==> src/rtl/sipo_pkg.sv <==
// Shared types and helpers for the sipo_deser serial-to-parallel deserialiser.
// Holds the counter-width function and the output holding-register state encoding.
package sipo_pkg;

    function automatic int cnt_width(input int width);
        return $clog2(width + 1);
    endfunction

    typedef enum logic {
        OUT_EMPTY = 1'b0,
        OUT_FULL  = 1'b1
    } out_state_e;

endpackage

==> src/rtl/sipo_shift_core.sv <==
// Shift register plus bit counter; emits a one-cycle word_done strobe carrying the
// completed word (including the completing bit) in the same cycle that bit is accepted.
module sipo_shift_core
    import sipo_pkg::*;
#(
    parameter int WIDTH     = 8,
    parameter bit MSB_FIRST = 1'b0
) (
    input  logic                         clk,
    input  logic                         reset,
    input  logic                         ser_in,
    input  logic                         ser_valid,
    input  logic                         frame_start,
    output logic                         word_done,
    output logic [WIDTH-1:0]             word,
    output logic [cnt_width(WIDTH)-1:0]  bit_cnt
);

    localparam int CW = cnt_width(WIDTH);

    logic [WIDTH-1:0] sr;
    logic [WIDTH-1:0] sr_next;
    logic [WIDTH-1:0] shifted;
    logic [CW-1:0]    cnt;
    logic [CW-1:0]    cnt_next;
    logic             done;

    always_comb begin
        shifted  = '0;
        sr_next  = sr;
        cnt_next = cnt;
        done     = 1'b0;
        if (ser_valid) begin
            // A realign starts from a cleared register so no partial bits leak into the word.
            if (frame_start) begin
                shifted  = '0;
                cnt_next = CW'(1);
            end else begin
                shifted  = sr;
                cnt_next = cnt + CW'(1);
            end
            if (MSB_FIRST) begin
                shifted = {shifted[WIDTH-2:0], ser_in};
            end else begin
                shifted = {ser_in, shifted[WIDTH-1:1]};
            end
            if (cnt_next == CW'(WIDTH)) begin
                done     = 1'b1;
                cnt_next = '0;
            end
            sr_next = shifted;
        end
    end

    always_ff @(posedge clk or negedge reset) begin
        if (!reset) begin
            sr  <= '0;
            cnt <= '0;
        end else begin
            sr  <= sr_next;
            cnt <= cnt_next;
        end
    end

    assign word      = shifted;
    assign word_done = done;
    assign bit_cnt   = cnt;

endmodule

==> src/rtl/sipo_deser.sv <==
// Parametrised serial-to-parallel deserialiser with a registered output word,
// valid/ready handshake and a one-cycle overrun pulse when a completed word is dropped.
module sipo_deser
    import sipo_pkg::*;
#(
    parameter int WIDTH     = 8,
    parameter bit MSB_FIRST = 1'b0
) (
    input  logic                         clk,
    input  logic                         reset,
    input  logic                         ser_in,
    input  logic                         ser_valid,
    input  logic                         frame_start,
    output logic [WIDTH-1:0]             par_out,
    output logic                         par_valid,
    input  logic                         par_ready,
    output logic                         overrun,
    output logic [cnt_width(WIDTH)-1:0]  bit_cnt
);

    logic             word_done;
    logic [WIDTH-1:0] word;
    out_state_e       state;
    out_state_e       state_next;
    logic             load;
    logic             overrun_next;

    sipo_shift_core #(
        .WIDTH     (WIDTH),
        .MSB_FIRST (MSB_FIRST)
    ) u_core (
        .clk         (clk),
        .reset       (reset),
        .ser_in      (ser_in),
        .ser_valid   (ser_valid),
        .frame_start (frame_start),
        .word_done   (word_done),
        .word        (word),
        .bit_cnt     (bit_cnt)
    );

    always_comb begin
        state_next   = state;
        load         = 1'b0;
        overrun_next = 1'b0;
        case (state)
            OUT_EMPTY: begin
                if (word_done) begin
                    load       = 1'b1;
                    state_next = OUT_FULL;
                end
            end
            OUT_FULL: begin
                // Consume and refill in the same cycle keeps the word stream bubble-free.
                if (par_ready) begin
                    if (word_done) begin
                        load = 1'b1;
                    end else begin
                        state_next = OUT_EMPTY;
                    end
                end else if (word_done) begin
                    overrun_next = 1'b1;
                end
            end
            default: state_next = OUT_EMPTY;
        endcase
    end

    always_ff @(posedge clk or negedge reset) begin
        if (!reset) begin
            state   <= OUT_EMPTY;
            par_out <= '0;
            overrun <= 1'b0;
        end else begin
            state   <= state_next;
            overrun <= overrun_next;
            if (load) begin
                par_out <= word;
            end
        end
    end

    assign par_valid = (state == OUT_FULL);

endmodule

==> config.mk <==
export PLATFORM = ihp-sg13g2
export DESIGN_NAME = sipo_deser
export DESIGN_NICKNAME = d
export VERILOG_FILES = /design/src/rtl/sipo_pkg.sv /design/src/rtl/sipo_shift_core.sv /design/src/rtl/sipo_deser.sv
export SDC_FILE = /design/constraint.sdc
export NUM_CORES = 1
export LEC_CHECK = 0
export BUFFER_PORTS_ARGS = -buffer_cell sg13g2_buf_4
export CORE_MARGIN = 35
export CORE_UTILIZATION = 40
export DETAILED_ROUTE_END_ITERATION = 12
export PLACE_DENSITY = 0.71
export SLEW_MARGIN = 40
export SYNTH_ARGS = -nofsm -noshare
export SYNTH_HDL_FRONTEND = slang
export SYNTH_SLANG_ARGS = --single-unit
==> constraint.sdc <==
create_clock -name clk -period 2.6 [get_ports clk]
set_input_delay 0.26 -clock clk [delete_from_list [all_inputs] [get_ports clk]]
set_output_delay 0.26 -clock clk [all_outputs]
set_load 0.05 [all_outputs]
==> results of run 1 <==
-- power by group through the flow --
stage	Clock, mW	Combinational (mW)	Sequential [mW]
final	0.111	0.104	0.479
after detailed placement	0	0.107	0.487
after global placement	0	0.105	0.486
after floorplan	0	0.0341	0.515
after CTS	0.114	0.107	0.479
after global routing	0.124	0.113	0.481
-- layer usage --
layer   track usage  vias up
Metal3      0.04233        4
Metal4            0        0
Metal5            0        -
Metal2      0.05656      290
Metal1            -      335
-- sequential cells by signal, indices dropped and copies added, names as in the netlist --
| signal | cells |
|---|---|
| u_core.bit_cnt | 4 |
| u_core.sr | 7 |
| par_valid | 1 |
| overrun | 1 |
| par_out | 8 |
-- cells in the final DEF, fill, tap and decap left out, drive strengths merged --
| master | instances |
|---|---|
| nand2b | 7 |
| o21ai | 9 |
| mux2 | 11 |
| inv | 8 |
| a21oi | 1 |
| and3 | 1 |
| nor2 | 6 |
| nor2b | 2 |
| and2 | 6 |
| nand3 | 1 |
| dfrbpq | 21 |
| nand2 | 6 |
| and4 | 1 |
| buf | 30 |
-- area by class of cell --
class                           instances  area [um2]
Timing Repair Buffer                   25       319.3
Clock buffer                            5       45.36
Fill cell                             215        1871
Multi-Input combinational cell         51       553.4
Clock inverter                          3       16.33
Sequential cell                        21        1029
Inverter                                5       27.22
-- cells by family (layout without fill, tap and decap cells) --
logic type	after synthesis	after routing	share of synthesized area
buffers and inverters	7	38	0.03540
multiplexers	11	11	0.1217
flip-flops	21	21	0.6272
AO/OA/AOI/OAI	10	10	0.05531
AND/OR/NAND/NOR	30	30	0.1604
-- worst min path at each step --
stage          cells after the start                           from                       endpoint
2_1_floorplan                      2       u_core.sr[5]$_DFFE_PN0P_       u_core.sr[4]$_DFFE_PN0P_
3_3_place_gp                       2       u_core.sr[6]$_DFFE_PN0P_       u_core.sr[5]$_DFFE_PN0P_
3_5_place_dp                       1  u_core.bit_cnt[3]$_DFFE_PN0P_  u_core.bit_cnt[3]$_DFFE_PN0P_
4_1_cts                            2                    frame_start  u_core.bit_cnt[1]$_DFFE_PN0P_
5_1_grt                            1                          reset         par_out[5]$_DFFE_PN0P_
6_report                           2                    frame_start  u_core.bit_cnt[1]$_DFFE_PN0P_
-- through the flow --
step,area (um2),cells
6_report,1990,110
5_1_grt,1990,110
4_1_cts,1990,110
3_5_place_dp,1929,102
3_3_place_gp,1929,102
2_1_floorplan,1640,79
==> results.json, run 1 <==
{
  "power_uw": 694.2,
  "drt_iter0_drc": 10,
  "synth-seq-cells": 21,
  "grt_pass1_vias": 714,
  "start_kind": "register",
  "avgViaCountPerCell": 5.718,
  "yosysTopAreaCellShare": 0.6272,
  "cts_root_buf": "buf_2",
  "core_um2": 3861,
  "arrival_ns": 1.12,
  "cts_tree": "done",
  "cts_setup_buffers": 0,
  "synthCells": 79,
  "fin_nets": 115,
  "routabilityCongestion": 0.5131,
  "synth_top_area_cell": "dfrbpq_1",
  "synth_ff_type": "dfrbpq_1",
  "clock-sinks": 21,
  "worst-path-stages": 3,
  "timing.fmax_mhz": 963.3,
  "fin_crit_sh": 0.3993,
  "io_pins": 20,
  "num_antenna_cells": 0,
  "clockBufferDepth": 2,
  "initial_core_util": 0.4248,
  "synth.avg_cell_area_um2": 20.76,
  "cellPowerDensity_nw_per_um2": 348.8,
  "grt_setup_unrepaired": "no",
  "crit_path_max_incr_delay_ns": 0.31,
  "finalSetupViolCount": 0,
  "r2r_cells": 3,
  "cts_resized": 0,
  "grt_max_degree": 9,
  "synth_area_leaders": "dfrbpq_1 (63%), mux2_1 (12%), o21ai_1 (5.0%)",
  "worst_slew_pin_slew_ns": 0.2258,
  "p_comb_frac": 0.151,
  "pwr-share-clk": 0.160,
  "seqPwrFrac": 0.689,
  "routedWlPerCell_um": 27.34,
  "ff2ff_setup_slack_ns": 1.56,
  "path_clk_slew_ns": 0.07,
  "layout_setup_ws_ns": 1.562,
  "reg2reg_from": "u_core.bit_cnt[0]$_DFFE_PN0P_",
  "fp.dieH_um": 134.0,
  "hold_viol_final": 0,
  "place_hpwl_mm": 2.362,
  "critPathLaunch": "u_core.bit_cnt[0]$_DFFE_PN0P_",
  "fin_setup_tns_ns": 0,
  "wl_metal3_mm": 1.458,
  "post-synth-top-count-cell": "dfrbpq_1",
  "worstHoldPathType": "in2reg",
  "ys_types": 16,
  "fin_skew_ns": 0.006592,
  "cp_max_fo": 8,
  "clk_latency_ns": 0.19,
  "antenna_found_initial": 0,
  "wl_metal2_mm": 1.531,
  "crit_chain": "and2_1, and4_1, mux2_1",
  "routed_wl_mm": 3.007,
  "ant_nets": 0,
  "required_ns": 2.68,
  "path_class": "reg2reg",
  "synth-seq-area-share": 0.6272,
  "leakagePower_nw": 130.4,
  "final_core_util": 0.5155,
  "gr-total-overflow": 0,
  "swShare": 0.2039,
  "drive_gt1_frac": 0.2273,
  "slew_headroom": 0.9099,
  "endpoint": "par_out[6]$_DFFE_PN0P_",
  "yosysWarnings": 1,
  "grt_usage": 0.02438,
  "rows": 16,
  "place_ws_ns": 1.458,
  "synth_nets": 85,
  "firstDrtPassIters": 4,
  "die_width_um": 134.0,
  "portBuffers": 19,
  "cpMaxStageDelayCell": "and4_1",
  "ir_drop_v": 0.001875,
  "r2r_end": "par_out[6]$_DFFE_PN0P_",
  "hold_slack_ns": 0.2297,
  "cap_violations": 0,
  "top_layer": "Metal4",
  "worstSetupEndpointType": "register",
  "synth_commonest_cells": "dfrbpq_1 (21), mux2_1 (11), o21ai_1 (9), nand2b_1 (7)",
  "vias": 629,
  "synth_area_um2": 1640,
  "drc": 0,
  "cts_hold_buf": 0,
  "status": "finished, final reports clean",
  "grt_pass1_wl_mm": 4.622,
  "crit_family": "simple AND/OR/NAND/NOR gates",
  "path_buf_inv": 0,
  "nWellTaps": 0,
  "dr_wl_metal4_um": 18,
  "drv_fanout": 0,
  "cts_buffers": 5,
  "slew_viol_final": 0,
  "internal_power_uw": 552.5,
  "switchingPower_uw": 141.6,
  "die-area_um2": 17970,
  "synthToLayoutAreaGrowth_pct": 21.35,
  "period_minus_slack_ns": 1.038,
  "htree_levels": 2
}
(Power assumes the default switching activity.)
==> inputs of run 2 (changes only) <==
Clock period 2.6 ns to 1.03 ns, I/O delays scaled along.
==> run 2 against run 1 <==
Via count shrank 5.9%. Clock power up 150%. Design area is 0.55% higher. Utilization rose by 0.28 points. Sequential power rose to 2.5 times the previous value. Fmax up 7.2%. Total power increased to 2.5 times the previous value. Largest cell class unchanged.
==> results.json, run 2 (synthesis results as in run 1) <==
{
  "synthToLayoutAreaGrowth_pct": 22.01,
  "slew_viol_final": 0,
  "grt_setup_unrepaired": "no",
  "cellPowerDensity_nw_per_um2": 876.6,
  "worstHoldPathType": "in2reg",
  "routedWlPerCell_um": 25.20,
  "timing.fmax_mhz": 1033,
  "drive_gt1_frac": 0.2432,
  "largest_reg_flops": 8,
  "reg2reg_from": "u_core.bit_cnt[1]$_DFFE_PN0P_",
  "gr-total-overflow": 0,
  "io_pins": 20,
  "cts_hold_buf": 0,
  "start_kind": "register",
  "cts_root_buf": "buf_2",
  "slew_headroom": 0.9107,
  "power_mw": 1.754,
  "hold_path_depth": 2,
  "worst_slew_pin_slew_ns": 0.2240,
  "cap_violations": 0,
  "avgViaCountPerCell": 5.333,
  "grt_pass1_vias": 663,
  "ir_drop_v": 0.008736,
  "routed_wl_mm": 2.797,
  "htree_levels": 2,
  "cp_max_fo": 8,
  "cts_tree": "done",
  "fin_nets": 116,
  "period_minus_slack_ns": 0.9684,
  "required_ns": 1.11,
  "path_class": "reg2reg",
  "nWellTaps": 0,
  "grt_max_degree": 9,
  "initial_core_util": 0.4248,
  "fin_crit_sh": 0.9402,
  "drv_fanout": 0,
  "leakagePower_nw": 128.3,
  "final_core_util": 0.5183,
  "worstSetupEndpointType": "register",
  "clk_latency_ns": 0.19,
  "drc": 0,
  "critPathLaunch": "u_core.bit_cnt[1]$_DFFE_PN0P_",
  "firstDrtPassIters": 2,
  "ant_nets": 0,
  "antenna_found_initial": 0,
  "cts_buffers": 5,
  "hold_viol_final": 0,
  "core_um2": 3861,
  "placed_cell_area_um2": 1938,
  "largest_register": "par_out",
  "cts_setup_buffers": 0,
  "clockBufferDepth": 2,
  "cts_resized": 1,
  "status": "finished, final reports clean",
  "stdcell_area_um2": 2001,
  "num_antenna_cells": 0,
  "r2r_cells": 3,
  "routabilityCongestion": 0.4974,
  "hp-start": "frame_start",
  "final_common_cell": "dfrbpq_1",
  "die_width_um": 134.0,
  "portBuffers": 19,
  "rows": 16,
  "clock-sinks": 21,
  "hold_slack_ns": 0.09216,
  "fp.dieH_um": 134.0,
  "grt_usage": 0.02210,
  "arrival_ns": 1.05,
  "grt_pass1_wl_mm": 4.212,
  "fin_setup_tns_ns": 0,
  "most-common-layout-cells": "dfrbpq_1 (20), buf_4 (19), mux2_1 (11)",
  "fin_skew_ns": 0.008942,
  "place_hpwl_mm": 2.234,
  "finalSetupViolCount": 0,
  "vias": 592,
  "path_clk_slew_ns": 0.07,
  "die-area_um2": 17970,
  "drt_iter0_drc": 32
}
-- run 2: layer usage --
metal,wire length [um],global-route usage,vias up
Metal1,-,-,339
Metal2,1509,0.05128,253
Metal3,1287,0.03835,0
Metal4,0,0,0
Metal5,0,0,-
-- run 2: worst paths after layout --
path                                                       to  slack, ns
worst max-delay path                   par_out[4]$_DFFE_PN0P_       0.06
min in group asynchronous            u_core.sr[2]$_DFFE_PN0P_       0.11
worst min-delay path            u_core.bit_cnt[2]$_DFFE_PN0P_       0.09
max in group asynchronous       u_core.bit_cnt[3]$_DFFE_PN0P_       0.63
worst max register to register         par_out[4]$_DFFE_PN0P_       0.06
worst min register to register  u_core.bit_cnt[3]$_DFFE_PN0P_       0.30
-- run 2: critical path, stage by stage, from the launching register on --
cell and delay [ns]:
dfrbpq_1 0.24, and2_1 0.14, and4_2 0.29, mux2_1 0.20
-- run 2: where the power goes --
part           total [mW]  switching, mW  internal (mW)
clock network       0.277          0.171          0.106
logic               0.275          0.157          0.118
registers            1.20         0.0269           1.18
-- run 2: per-stage QoR --
stage,setup WS [ns],std cells
floorplan,0.002541,79
global placement,0.04867,103
detailed placement,0.007375,103
CTS,0.05347,111
global route,0.009765,111
finish,0.06163,111
-- run 2: cell type report --
cell class | count | area [um2]
clock inverters | 3 | 16.33
flip-flops and latches | 21 | 1031
multi-input cells | 51 | 555.2
repair buffers | 26 | 326.6
fillers | 222 | 1860
clock buffers | 5 | 45.36
inverters | 5 | 27.22
